[config.mk]
export PLATFORM = ihp-sg13g2
export DESIGN_NAME = cp0_ctrl
export DESIGN_NICKNAME = d
export VERILOG_FILES = /design/src/rtl/cp0_ctrl.sv
export SDC_FILE = /design/constraint.sdc
export NUM_CORES = 1
export LEC_CHECK = 0
export BUFFER_PORTS_ARGS = -buffer_cell sg13g2_buf_2
export CAP_MARGIN = 20
export CORE_MARGIN = 22
export CORE_UTILIZATION = 54
export DETAILED_ROUTE_END_ITERATION = 6
export PLACE_DENSITY_LB_ADDON = 0.05
export RECOVER_POWER = 25
export SLEW_MARGIN = 20
export SYNTH_ARGS = -nofsm -noshare
export SYNTH_HDL_FRONTEND = slang
export SYNTH_SLANG_ARGS = --single-unit
[constraint.sdc]
create_clock -name clk_i -period 3.9 [get_ports clk_i]
set_input_delay 0.78 -clock clk_i [delete_from_list [all_inputs] [get_ports clk_i]]
set_output_delay 0.78 -clock clk_i [all_outputs]
set_load 0.005 [all_outputs]
[src/rtl/cp0_ctrl.sv]
// CP0 for the 5-stage MIPS pipeline: SR/Cause/EPC/PRId, interrupt and exception arbitration.
// Optional Count/Compare timer (regs 9/11) is enabled by defining CP0_TIMER_EN.
module cp0_ctrl #(
  parameter logic [31:0] PRID_VALUE = 32'h2018_1123,
  parameter int unsigned HWINT_W    = 6
) (
  input  logic               clk_i,
  input  logic               rst_i,
  input  logic [4:0]         a1_i,
  input  logic [4:0]         a2_i,
  input  logic [31:0]        din_i,
  input  logic               we_i,
  input  logic [31:0]        pc_i,
  input  logic               bd_i,
  input  logic [4:0]         exc_code_i,
  input  logic [HWINT_W-1:0] hw_int_i,
  input  logic               exl_clr_i,
  output logic               int_req_o,
  output logic [31:0]        epc_o,
  output logic [31:0]        dout_o
);

  logic [5:0]  im_q, im_d, ip_q, ip_d, hw_lines;
  logic        exl_q, exl_d, ie_q, ie_d, bd_q, bd_d;
  logic [4:0]  exc_code_q, exc_code_d;
  logic [29:0] epc_q, epc_d;
  logic        intp, excp, mtc0;
  logic [31:0] epc_src;

`ifdef CP0_TIMER_EN
  logic [31:0] count_q, count_d, compare_q, compare_d;
  logic        ti_q, ti_d;
`endif

  always_comb begin
    hw_lines = 6'(hw_int_i);
`ifdef CP0_TIMER_EN
    hw_lines[5] = hw_lines[5] | ti_q;
`endif
  end

  assign intp      = ie_q & (|(hw_lines & im_q));
  assign excp      = (exc_code_i != 5'd0);
  assign int_req_o = ~exl_q & (intp | excp);
  // A write from a flushed instruction must not land.
  assign mtc0      = we_i & ~int_req_o;
  assign epc_src   = bd_i ? (pc_i - 32'd4) : pc_i;
  assign epc_o     = {epc_q, 2'b00};

  always_comb begin
    im_d       = im_q;
    exl_d      = exl_q;
    ie_d       = ie_q;
    bd_d       = bd_q;
    exc_code_d = exc_code_q;
    epc_d      = epc_q;
    ip_d       = hw_lines;
    if (int_req_o) begin
      exl_d      = 1'b1;
      bd_d       = bd_i;
      exc_code_d = intp ? 5'd0 : exc_code_i;
      epc_d      = epc_src[31:2];
    end else begin
      if (mtc0 && a2_i == 5'd12) begin
        im_d  = din_i[15:10];
        exl_d = din_i[1];
        ie_d  = din_i[0];
      end
      if (mtc0 && a2_i == 5'd14) epc_d = din_i[31:2];
      // eret wins over an SR write for EXL only.
      if (exl_clr_i) exl_d = 1'b0;
    end
  end

`ifdef CP0_TIMER_EN
  always_comb begin
    count_d   = (mtc0 && a2_i == 5'd9) ? din_i : count_q + 32'd1;
    compare_d = (mtc0 && a2_i == 5'd11) ? din_i : compare_q;
    if (mtc0 && a2_i == 5'd11)                            ti_d = 1'b0;
    else if (count_q == compare_q && compare_q != 32'd0) ti_d = 1'b1;
    else                                                  ti_d = ti_q;
  end

  always_ff @(posedge clk_i or posedge rst_i) begin
    if (rst_i) begin
      count_q   <= 32'd0;
      compare_q <= 32'd0;
      ti_q      <= 1'b0;
    end else begin
      count_q   <= count_d;
      compare_q <= compare_d;
      ti_q      <= ti_d;
    end
  end
`endif

  always_ff @(posedge clk_i or posedge rst_i) begin
    if (rst_i) begin
      im_q       <= 6'd0;
      exl_q      <= 1'b0;
      ie_q       <= 1'b0;
      bd_q       <= 1'b0;
      exc_code_q <= 5'd0;
      epc_q      <= 30'd0;
      ip_q       <= 6'd0;
    end else begin
      im_q       <= im_d;
      exl_q      <= exl_d;
      ie_q       <= ie_d;
      bd_q       <= bd_d;
      exc_code_q <= exc_code_d;
      epc_q      <= epc_d;
      ip_q       <= ip_d;
    end
  end

  always_comb begin
    dout_o = 32'd0;
    case (a1_i)
      5'd12:   dout_o = {16'd0, im_q, 8'd0, exl_q, ie_q};
      5'd13:   dout_o = {bd_q, 15'd0, ip_q, 3'd0, exc_code_q, 2'd0};
      5'd14:   dout_o = {epc_q, 2'b00};
      5'd15:   dout_o = PRID_VALUE;
`ifdef CP0_TIMER_EN
      5'd9:    dout_o = count_q;
      5'd11:   dout_o = compare_q;
`endif
      default: dout_o = 32'd0;
    endcase
  end

endmodule

# == Word-level counts from Yosys, hierarchy flattened ==
# Cells that the tools add are included.
# totals
wordCells,36
rom_bits,0
mem_count,0
ff_bits,50
latchBits,0
ramBits,0
output_inout_bits,65
# op_classes
n_shift,0
div_mod_pow,0
bitwise,7
n_reduce_logical,7
eq_ne,6
n_mux,8
add_sub_neg,1
mul,0
n_lt_le_gt_ge,0
# op_table
operator,n
32-bit case mux with 4 select lines,1
30-bit two-way mux,2
32-bit two-way mux,1
32-bit by 3-bit subtractor with 32-bit output (second input constant),1
5-bit by 4-bit equality test with 1-bit output (second input constant),6
6-bit bitwise AND,1
6-bit OR reduction,1
5-bit two-way mux,1
5-bit nonzero test,1
1-bit bitwise AND,3
1-bit two-way mux,3
3-bit nonzero test,1
1-bit logical AND,2
1-bit inverter,2
2-bit AND reduction,1
2-bit nonzero test,1
1-bit OR,1

# == Logic depth before layout (Yosys ltp) ==
# Gate-level depths: netlist (run 1).
# logic_depth
depth_word,11
depth_mapped,7

# == Worst setup path after synthesis (run 1) ==
# No wires, ideal clock.
# synth_timing
path_type,input to output
startpoint,input port a1_i[4]
endpoint,output port dout_o[18]
slack_ns,1.678
n_path_buf,2
t_required_ns,3.120
stages,5
arrival_time_ns,1.442
path_cell_list,nand3b_1 buf_1 nor3_1 buf_1 and2_1
# synth_between
elab_chain_len,2
elab_cells_between_ends,5
classes_between,eq/ne (4); mux (1)
# synth_rtl
element,line_no,text
"start, declared",9,"input logic [4:0] a1_i,"
5-bit by 4-bit equality test with 1-bit output,119,case (a1_i)
32-bit case mux with 4 select lines *,119,
"end, declared",20,output logic [31:0] dout_o
# Every way passes the cells marked *; elsewhere a longest branch is shown, timed or not.

# == Worst setup path after layout (run 1) ==
# layout_timing
startpoint,input port a1_i[4]
endpoint,output port dout_o[28]
# The elaborated chain is that of the path after synthesis.

==> summary.md, run 1 <==
| Metric | Value |
|---|---|
| Crit path kind | `input port to primary output` |
| Via density | `5.67` |
| Metal2 usage | `23.0%` |
| Clk Latency, worst-skew pair | `0.23 ns` |
| Routed Metal4 length | `150 microns` |
| Tap cells | `0` |
| Fillers | `535` |
| Worst path cell trace | `buf_2 > nand3b_1 > nor3_1 > buf_1 > and2_1 > buf_2` |
| Metal4 Use GR | `0.106%` |
| H-tree depth | `3` |
| Critical path required time | `3.12 ns` |
| Synthesized area | `5890 sq um` |
| F_max | `0.367 GHz` |
| DRC | `0` |
| HP Start | `exc_code_q[0]` |
| Antenna-violating nets left | `0` |
| Total GRT Usage | `8.89%` |
| Core area | `10,600 sq um` |
| First-pass GRT wire length | `21,400 microns` |
| Grt total ovfl | `0` |
| Fin crit share | `69.9%` |
| Post-detail-place hpwl | `12,400 microns` |
| Final min period | `2.73 ns` |
| Setup TNS | `0 ns` |
| Power Density | `253 nW/um^2` |
| Worst R2R Start | `im_q[4]` |
| Yosys warning total | `1` |
| P_leak | `248 nW` |
| Share of cells above drive strength 1 | `31.7%` |
| WP depth | `6` |
| Placed insts | `467` |
| CP max stage cell | `nor3_1` |
| Pins Over Slew Limit | `0` |
| Initial drt markers | `137` |
| Peak supply drop | `0.00238 V` |
| Setup Skew | `0.00818 ns` |
| Root Driver | `buf_4` |
| # rows | `27` |
| Fin. Hold Viols | `0` |
| CP Launch Type | `input port` |
| Placer Congestion | `0.571` |
| Max_cap viols | `0` |
| Class of the worst hold path | `flop to flop` |
| Max-fanout violation count | `0` |
| Seq/Total Area, Yosys | `41.6%` |
| CTS clk-pin slew, worst paths | `0.05 ns` |
| RSZ-0062 raised after global routing | `false` |
| Relative slew slack | `76.0%` |
| Reg2reg path depth | `8` |
| Buf/Inv on CP | `3` |
| Final WL | `14,600 microns` |
| Data arrival, critical path | `1.95 ns` |
| Top FF cell, synth | `dfrbpq_1` |
| Largest net degree at the start of global routing | `9` |
| Cell variety after synth | `31` |
| # nets final | `568` |
| CP endpoint kind | `primary output` |
| TritonCTS clock tree | `done` |
| Layout area overhead | `24.5%` |
| Routed wl Metal3 | `6330 microns` |
| Kind of cell adding the most delay to the critical path | `simple AND/OR/NAND/NOR gates` |
| Least-Margin Pin Slew | `0.602 ns` |
| #FFs+latches synth | `50` |
| Full die area | `22,000 sq um` |
| # setup viols final | `0` |
| Post-CTS resize count | `0` |
| Metal2 Wirelength | `8160 microns` |
| Crit path top cell by count | `buf_2` |
| Crit path launch | `a1_i[4]` |
| Routed len/inst | `30.4 microns` |
| Non-filler instance count after layout | `482` |
| Post-CTS Setup Bufs | `0` |
| Slowest Stage Delay on Critical Path | `0.49 ns` |
| Initial antenna violation count | `0` |
| Die X | `148 microns` |
| Initial Util | `55.4%` |
| Avg Cell Area, Syn | `18.9 sq um` |
| Vias in the first global route | `2,968` |
| I/O Buffers | `150` |
| Commonest non-fill, non-tap cell in the layout | `buf_2` |
| Antenna fix cells | `0` |
| Routed vias | `2,732` |
| First-pass iteration count of the detailed router | `4` |
| I/O pins | `155` |
| Total power | `0.00185 W` |
| Metal3 Usage GRT | `13.6%` |
| Peak fanout along the critical path | `8` |
| Min-Delay Path Depth | `2` |
| TritonCTS Buffers | `9` |
| Die height | `148 microns` |
| Sink Count | `50` |
| Max Buffers Root-to-Sink | `2` |
| GR peak layer | `Metal2` |
| Post-CTS Hold Buffers | `0` |
| Most frequent cells in the layout | `buf_2 (128), mux2_1 (78), dfrbpq_1 (50), buf_1 (47), nor2_1 (24)` |
| Status | `finished clean` |
| Synth Instances | `312` |
## path summary, 6_finish.rpt
path	to	slack, ns
max	dout_o[28]	1.17
min	exc_code_q[0]	0.32
max reg2reg	epc_q[7]	1.95
min reg2reg	exc_code_q[0]	0.32
max in group asynchronous	exc_code_q[3]	2.40
min in group asynchronous	epc_q[1]	0.90
## through the flow
| step | worst slack, ns | area, sq um | util [%] | hold slack [ns] |
|---|---|---|---|---|
| finish | 1.17 | 7330 | 68.9 | 0.316 |
| CTS | 1.11 | 7370 | 69.3 | 0.316 |
| floorplan | 1.68 | 5890 | - | 0.277 |
| global route | 1.00 | 7330 | 68.9 | 0.329 |
| detailed placement | 1.12 | 7200 | 67.8 | 0.298 |
| global placement | 1.14 | 7200 | 67.8 | 0.297 |
## cells by family after synthesis
kind of cell              count (synthesis)  synth area share (%)
buffers and inverters                    28                  4.59
and+or+nand+nor                         103                  18.6
muxes                                    78                  24.0
other                                     1                 0.123
AOI/OAI and AO/OA                        25                  4.43
xor gates and xnor gates                 27                  6.66
DFF                                      50                  41.6
## sequential cells by signal (all words and copies together) (netlist names)
name and count:
ie_q 1, exl_q 1, bd_q 1, ip_q 6
exc_code_q 5, im_q 6, epc_q 30
## routing by layer
metal / share of wire [%] / vias up
Metal1: - / 1477
Metal2: 56 / 1226
Metal3: 43 / 29
Metal4: 1.0 / 0
Metal5: 0 / -
## cell usage after synthesis, drive strengths merged, types with 5 or more instances
library cell	instances	area, sq um
xor2	23	334
nand2	7	50.8
nor2	24	174
nand2b	6	59.9
or4	5	72.6
nor3	14	178
a21oi	5	45.4
inv	7	38.1
dfrbpq	50	2450
a22oi	14	152
buf	21	232
mux2	78	1420
nor4	13	229
and2	19	172
## final cells by class
class	count	area (sq um)	area share [%]
clock buffers	9	131	1.78
inverters	7	38.1	0.520
multi-input cells	233	3160	43.1
clock inverters	6	32.7	0.446
flip-flops and latches	50	2450	33.4
repair buffers	175	1500	20.5
tie cells	2	14.5	0.198
## where the power goes
| group | internal (W) | switching, W |
|---|---|---|
| clock | 0.0000899 | 0.000118 |
| combinational | 0.000350 | 0.000217 |
| sequential | 0.000979 | 0.0000989 |
## worst register-to-register path, delay by kind of cell (launching register included)
family,cells,stage delay [ns]
simple gates,2,0.21
compound gates,2,0.45
mux,1,0.22
buf+inv,3,0.73
flops,1,0.22
(Power assumes the default switching activity.)
==> run 2, diff against run 1 <==
--- a/config.mk
+++ b/config.mk
@@ -8,7 +8,7 @@
 export BUFFER_PORTS_ARGS = -buffer_cell sg13g2_buf_2
 export CAP_MARGIN = 20
 export CORE_MARGIN = 22
-export CORE_UTILIZATION = 54
+export CORE_UTILIZATION = 45
 export DETAILED_ROUTE_END_ITERATION = 6
 export PLACE_DENSITY_LB_ADDON = 0.05
 export RECOVER_POWER = 25
==> constraint.sdc (replaced) <==
create_clock -name clk_i -period 2.4 [get_ports clk_i]
set_input_delay 0.48 -clock clk_i [delete_from_list [all_inputs] [get_ports clk_i]]
set_output_delay 0.48 -clock clk_i [all_outputs]
set_load 0.005 [all_outputs]
==> run 2 against run 1 <==
Against the previous run:
- global-route usage shrank 0.89 points
- combinational power is 67% higher
- first-iteration DRC count shrank 26%
- total power rose by 64%
- non-clock buffer count up 10
- cell area up 1.4%
- clock skew increased by 0.0016 ns
- worst setup slack lost 0.70 ns
- die area grew 14%
- sequential power up 62%
- register-to-register slack got worse by 1.0 ns
- critical path type unchanged
- largest power group unchanged
==> summary.md, run 2 (synthesis gave the netlist of run 1 again) <==
| Metric | Value |
|---|---|
| Setup Skew | `0.00980 ns (+0.00162 ns)` |
| Relative slew slack | `81.8% (+5.8 points)` |
| Max-fanout violation count | `0 (unchanged)` |
| Crit path kind | `input port to primary output` |
| Die X | `158 microns (+6.7%)` |
| Setup TNS | `0 ns (unchanged)` |
| Final WL | `14,800 microns (+0.77%)` |
| Fin. Hold Viols | `0 (unchanged)` |
| Initial Util | `45.4% (-9.9 points)` |
| Critical path required time | `1.92 ns (-1.20 ns)` |
| Antenna-violating nets left | `0 (unchanged)` |
| Total GRT Usage | `8.01% (-0.89 points)` |
| Pins Over Slew Limit | `0 (unchanged)` |
| Worst path cell trace | `buf_2 > inv_1 > buf_1 > nor2_1 > buf_1 > a22oi_1 > nor2_1 > buf_2` |
| Post-CTS Hold Buffers | `0 (unchanged)` |
| Via density | `5.59 (-1.5%)` |
| Peak fanout along the critical path | `8 (unchanged)` |
| CTS clk-pin slew, worst paths | `0.05 ns (about the same)` |
| Least-Margin Pin Slew | `0.457 ns (-0.146 ns)` |
| Clk Latency, worst-skew pair | `0.24 ns (about the same)` |
| Fin crit share | `80.4%` |
| TritonCTS Buffers | `9 (unchanged)` |
| Root Driver | `buf_4` |
| Power Density | `408 nW/um^2 (+62%)` |
| H-tree depth | `3 (unchanged)` |
| Post-CTS resize count | `0 (unchanged)` |
| Layout area overhead | `26.2%` |
| F_max | `0.518 GHz` |
| Max_cap viols | `0 (unchanged)` |
| Max reg flops | `30 (unchanged)` |
| Routed vias | `2,748 (+0.59%)` |
| Peak supply drop | `0.00521 V (+120%)` |
| Commonest non-fill, non-tap cell in the layout | `buf_2` |
| RSZ-0062 raised after global routing | `false` |
| Class of the worst hold path | `flop to flop` |
| CP endpoint kind | `primary output` |
| Tap cells | `0 (unchanged)` |
| Antenna fix cells | `0 (unchanged)` |
| # rows | `30 (+11%)` |
| TritonCTS clock tree | `done` |
| Status | `finished clean` |
| Full die area | `25,100 sq um (+14%)` |
| Placed insts | `477 (+2.1%)` |
| Max Buffers Root-to-Sink | `2 (unchanged)` |
| Placer Congestion | `0.568 (-0.42%)` |
| DRC | `0 (unchanged)` |
| Min-Delay Path Depth | `2 (unchanged)` |
| CP Launch Type | `input port` |
| Initial antenna violation count | `0 (unchanged)` |
| Post-CTS Setup Bufs | `0 (unchanged)` |
| I/O Buffers | `150 (unchanged)` |
| # setup viols final | `0 (unchanged)` |
| Grt total ovfl | `0 (unchanged)` |
| First-pass GRT wire length | `21,700 microns (+1.3%)` |
| Register Area | `2450 sq um (unchanged)` |
| Largest net degree at the start of global routing | `9 (unchanged)` |
| Die height | `158 microns (+6.7%)` |
| Sink Count | `50 (unchanged)` |
| Final min period | `1.93 ns` |
| Most frequent cells in the layout | `buf_2 (140), mux2_1 (78), dfrbpq_1 (50), buf_1 (44), nor2_1 (24)` |
| P_leak | `386 nW (+56%)` |
| Largest registers | `epc_q: 30 flops, im_q: 6 flops, ip_q: 6 flops` |
| Share of cells above drive strength 1 | `33.7% (+2.0 points)` |
| # nets final | `578 (+1.8%)` |
| CP max stage cell | `buf_1` |
| Core area | `13,000 sq um (+22%)` |
| Non-filler instance count after layout | `492 (+2.1%)` |
| Slowest Stage Delay on Critical Path | `0.21 ns (-0.28 ns)` |
| First-pass iteration count of the detailed router | `4 (unchanged)` |
| Largest register by flop count | `epc_q` |
| Fillers | `733 (+37%)` |
| I/O pins | `155 (unchanged)` |
| Data arrival, critical path | `1.45 ns (-0.50 ns)` |
| Initial drt markers | `102 (-26%)` |
| Area of the multi-input gates | `3160 sq um (unchanged)` |
| Routed len/inst | `30.0 microns (-1.3%)` |
| Vias in the first global route | `3,091 (+4.1%)` |
| Reg2reg path depth | `7 (-1)` |
| Post-detail-place hpwl | `12,500 microns (+1.0%)` |
[run 2: path summary, 6_finish.rpt]
path                                     from            end  slack, ns
worst min-delay path            exc_code_q[0]  exc_code_q[0]       0.31
max in group asynchronous               rst_i      epc_q[11]       1.27
worst max register to register        im_q[3]      epc_q[11]       0.90
worst min register to register  exc_code_q[0]  exc_code_q[0]       0.31
min in group asynchronous               rst_i      epc_q[28]       0.56
worst max-delay path                  a1_i[1]     dout_o[11]       0.47
[run 2: worst max-delay path, delay by kind of cell]
kind            cells  cell delay [ns]
buf+inv             5             0.58
simple gates        2             0.28
compound gates      1             0.11
[run 2: where the power goes]
part | total, W | internal (W) | switching (W)
logic | 0.000945 | 0.000593 | 0.000352
clock network | 0.000340 | 0.000146 | 0.000193
registers | 0.00175 | 0.00159 | 0.000157
total | 0.00303 | 0.00233 | 0.000702
[run 2: final cells by class]
class | instances | area share [%]
multi-input cells | 233 | 42.5
inverters | 7 | 0.513
clock inverters | 6 | 0.440
tie cells | 2 | 0.195
repair buffers | 185 | 21.6
clock buffers | 9 | 1.76
flip-flops and latches | 50 | 33.0
[run 2: stage by stage]
stage | util [%] | worst slack, ns | total power, W | hold slack [ns] | instance area, sq um
after floorplan | - | 0.778 | 0.00234 | 0.277 | 5890
after global placement | 56.2 | 0.449 | 0.00272 | 0.295 | 7290
after global routing | 57.4 | 0.360 | 0.00320 | 0.316 | 7430
final | 57.4 | 0.471 | 0.00303 | 0.308 | 7430
after detailed placement | 56.2 | 0.455 | 0.00273 | 0.299 | 7290
after CTS | 57.5 | 0.446 | 0.00307 | 0.313 | 7450
[run 2: layer usage]
metal / GRT usage, % / share of wire (%) / routed length (microns) / vias to the layer above
Metal4: 0 / 0.85 / 126 / 0
Metal1: - / - / - / 1498
Metal3: 12.9 / 44 / 6560 / 26
Metal5: 0 / 0 / 0 / -
Metal2: 19.9 / 55 / 8070 / 1224
==> run 3, diff against run 2 <==
--- a/config.mk
+++ b/config.mk
@@ -8,7 +8,7 @@
 export BUFFER_PORTS_ARGS = -buffer_cell sg13g2_buf_2
 export CAP_MARGIN = 20
 export CORE_MARGIN = 22
-export CORE_UTILIZATION = 45
+export CORE_UTILIZATION = 50
 export DETAILED_ROUTE_END_ITERATION = 6
 export PLACE_DENSITY_LB_ADDON = 0.05
 export RECOVER_POWER = 25
==> constraint.sdc (replaced) <==
create_clock -name clk_i -period 1.8 [get_ports clk_i]
set_input_delay 0.36 -clock clk_i [delete_from_list [all_inputs] [get_ports clk_i]]
set_output_delay 0.36 -clock clk_i [all_outputs]
set_load 0.005 [all_outputs]
==> run 3 against run 2 <==
Against the previous run:
- sequential cell count is the same
- cell area increased by 0.73%
- utilization increased by 8.1 points
- non-clock buffer count shrank 1
- wire length up 2.3%
==> summary.md, run 3 (synthesis gave the netlist of run 1 again) <==
| Metric | Value |
|---|---|
| Tap cells | `0 (unchanged)` |
| Reg2reg path depth | `7 (unchanged)` |
| Total GRT Usage | `8.74% (+0.74 points)` |
| Status | `finished clean` |
| Hold Crit Endpoint | `ip_q[5]` |
| R2r endpoint | `epc_q[5]` |
| Post-CTS resize count | `0 (unchanged)` |
| Most frequent cells in the layout | `buf_2 (151), mux2_1 (78), dfrbpq_1 (50), buf_1 (30), nor2_1 (24)` |
| Final setup margin | `0.190 ns (-0.281 ns)` |
| CP endpoint kind | `primary output` |
| GR peak layer | `Metal2` |
| Largest register by flop count | `epc_q` |
| Max-fanout violation count | `0 (unchanged)` |
| Largest net degree at the start of global routing | `9 (unchanged)` |
| Full die area | `23,300 sq um (-7.3%)` |
| Post-detail-place hpwl | `12,800 microns (+2.3%)` |
| Dpl ws | `0.172 ns (-0.282 ns)` |
| Pins Over Slew Limit | `0 (unchanged)` |
| Least-Margin Pin Slew | `0.414 ns (-0.0429 ns)` |
| HP Start | `hw_int_i[5]` |
| Sink Count | `50 (unchanged)` |
| Root Driver | `buf_4` |
| P_leak | `287 nW (-26%)` |
| Worst R2R Start | `im_q[5]` |
| Commonest non-fill, non-tap cell in the layout | `buf_2` |
| Antenna-violating nets left | `0 (unchanged)` |
| # rows | `28 (-6.7%)` |
| Setup Skew | `0.00979 ns (-0.00000405 ns)` |
| Metal2 usage | `22.7% (+2.9 points)` |
| Max Buffers Root-to-Sink | `2 (unchanged)` |
| I/O Buffers | `150 (unchanged)` |
| FF-to-FF setup slack | `0.39 ns (-0.51 ns)` |
| Data arrival, critical path | `1.25 ns (-0.20 ns)` |
| Crit path kind | `input port to primary output` |
| CP Launch Type | `input port` |
| Max reg flops | `30 (unchanged)` |
| I/O pins | `155 (unchanged)` |
| Routed vias | `2,762 (+0.51%)` |
| Share of cells above drive strength 1 | `36.5% (+2.7 points)` |
| Area of the multi-input gates | `3160 sq um (unchanged)` |
| First-pass GRT wire length | `22,400 microns (+3.3%)` |
| TritonCTS Buffers | `9 (unchanged)` |
| Peak fanout along the critical path | `8 (unchanged)` |
| Metal4 Use GR | `0.118% (+0.12 points)` |
| H-tree depth | `3 (unchanged)` |
| Antenna fix cells | `0 (unchanged)` |
| Initial Util | `51.5% (+6.1 points)` |
| # nets final | `577 (-0.17%)` |
| Layout area overhead | `27.1%` |
| Relative slew slack | `83.5% (+1.7 points)` |
| DRC | `0 (unchanged)` |
| CTS clk-pin slew, worst paths | `0.05 ns (about the same)` |
| Post-CTS Setup Bufs | `0 (unchanged)` |
| # setup viols final | `0 (unchanged)` |
| TritonCTS clock tree | `done` |
| Metal3 Usage GRT | `13.3% (+0.34 points)` |
| Class of the worst hold path | `input port to flop` |
| Die height | `153 microns (-3.7%)` |
| Clk Latency, worst-skew pair | `0.23 ns (about the same)` |
| Peak supply drop | `0.00798 V (+53%)` |
| Grt total ovfl | `0 (unchanged)` |
| Routed len/inst | `30.7 microns (+2.5%)` |
| Final min period | `1.61 ns` |
| Via density | `5.63 (+0.71%)` |
| Max_cap viols | `0 (unchanged)` |
| Critical path required time | `1.44 ns (-0.48 ns)` |
| Vias in the first global route | `3,098 (+0.23%)` |
| Fin crit share | `89.4%` |
| Largest registers | `epc_q: 30 flops, im_q: 6 flops, ip_q: 6 flops` |
| F_max | `0.621 GHz` |
| Setup TNS | `0 ns (unchanged)` |
| Fillers | `610 (-17%)` |
| RSZ-0062 raised after global routing | `false` |
| First-pass iteration count of the detailed router | `4 (unchanged)` |
| Register Area | `2450 sq um (unchanged)` |
| Initial antenna violation count | `0 (unchanged)` |
| Fin. Hold Viols | `0 (unchanged)` |
| Placer Congestion | `0.589 (+3.7%)` |
| Final WL | `15,100 microns (+2.3%)` |
| Power Density | `546 nW/um^2 (+34%)` |
| Min-Delay Path Depth | `1 (-1)` |
| Initial drt markers | `92 (-9.8%)` |
| Die X | `153 microns (-3.7%)` |
| Post-CTS Hold Buffers | `0 (unchanged)` |
| Core area | `11,400 sq um (-12%)` |
## run 3: cell type report
class | count | share of cell area [%]
Clock buffer | 9 | 1.75
Tie cell | 2 | 0.194
Timing Repair Buffer | 184 | 22.2
Multi-Input combinational cell | 233 | 42.2
Clock inverter | 6 | 0.436
Inverter | 7 | 0.509
Sequential cell | 50 | 32.7
## run 3: stage by stage
stage / util [%] / std cells / cell area, sq um / total power (W) / hold WS (ns)
final: 65.5 / 491 / 7480 / 0.00409 / 0.221
after global routing: 65.5 / 491 / 7480 / 0.00429 / 0.200
after CTS: 65.6 / 491 / 7500 / 0.00412 / 0.212
after detailed placement: 64.2 / 476 / 7330 / 0.00366 / 0.312
after global placement: 64.2 / 476 / 7330 / 0.00363 / 0.294
after floorplan: - / 313 / 5890 / 0.00312 / 0.277
## run 3: power breakdown
part	internal [W]	switching [W]	total, W
clock network	0.000195	0.000258	0.000453
registers	0.00212	0.000224	0.00234
logic	0.000817	0.000470	0.00129
total	0.00313	0.000953	0.00409
## run 3: critical path, cell delays in order
cell and delay (ns):
buf_2 0.06, nand3b_1 0.13, nor3_1 0.28, buf_2 0.23, and2_1 0.11, buf_2 0.08
## run 3: worst max path at each step
stage / start / to / cells past startpoint
CTS: a1_i[4] / dout_o[21] / 6
finish: a1_i[4] / dout_o[21] / 6
detailed placement: a1_i[4] / dout_o[21] / 6
global route: a1_i[4] / dout_o[21] / 6
floorplan: rst_i / bd_q / 1
global placement: a1_i[4] / dout_o[17] / 6
## run 3: metal layers
layer | up-vias | share of wire [%] | wire length (microns)
Metal5 | - | 0 | 0
Metal4 | 0 | 0.86 | 129
Metal3 | 27 | 43 | 6460
Metal2 | 1237 | 56 | 8490
Metal1 | 1498 | - | -
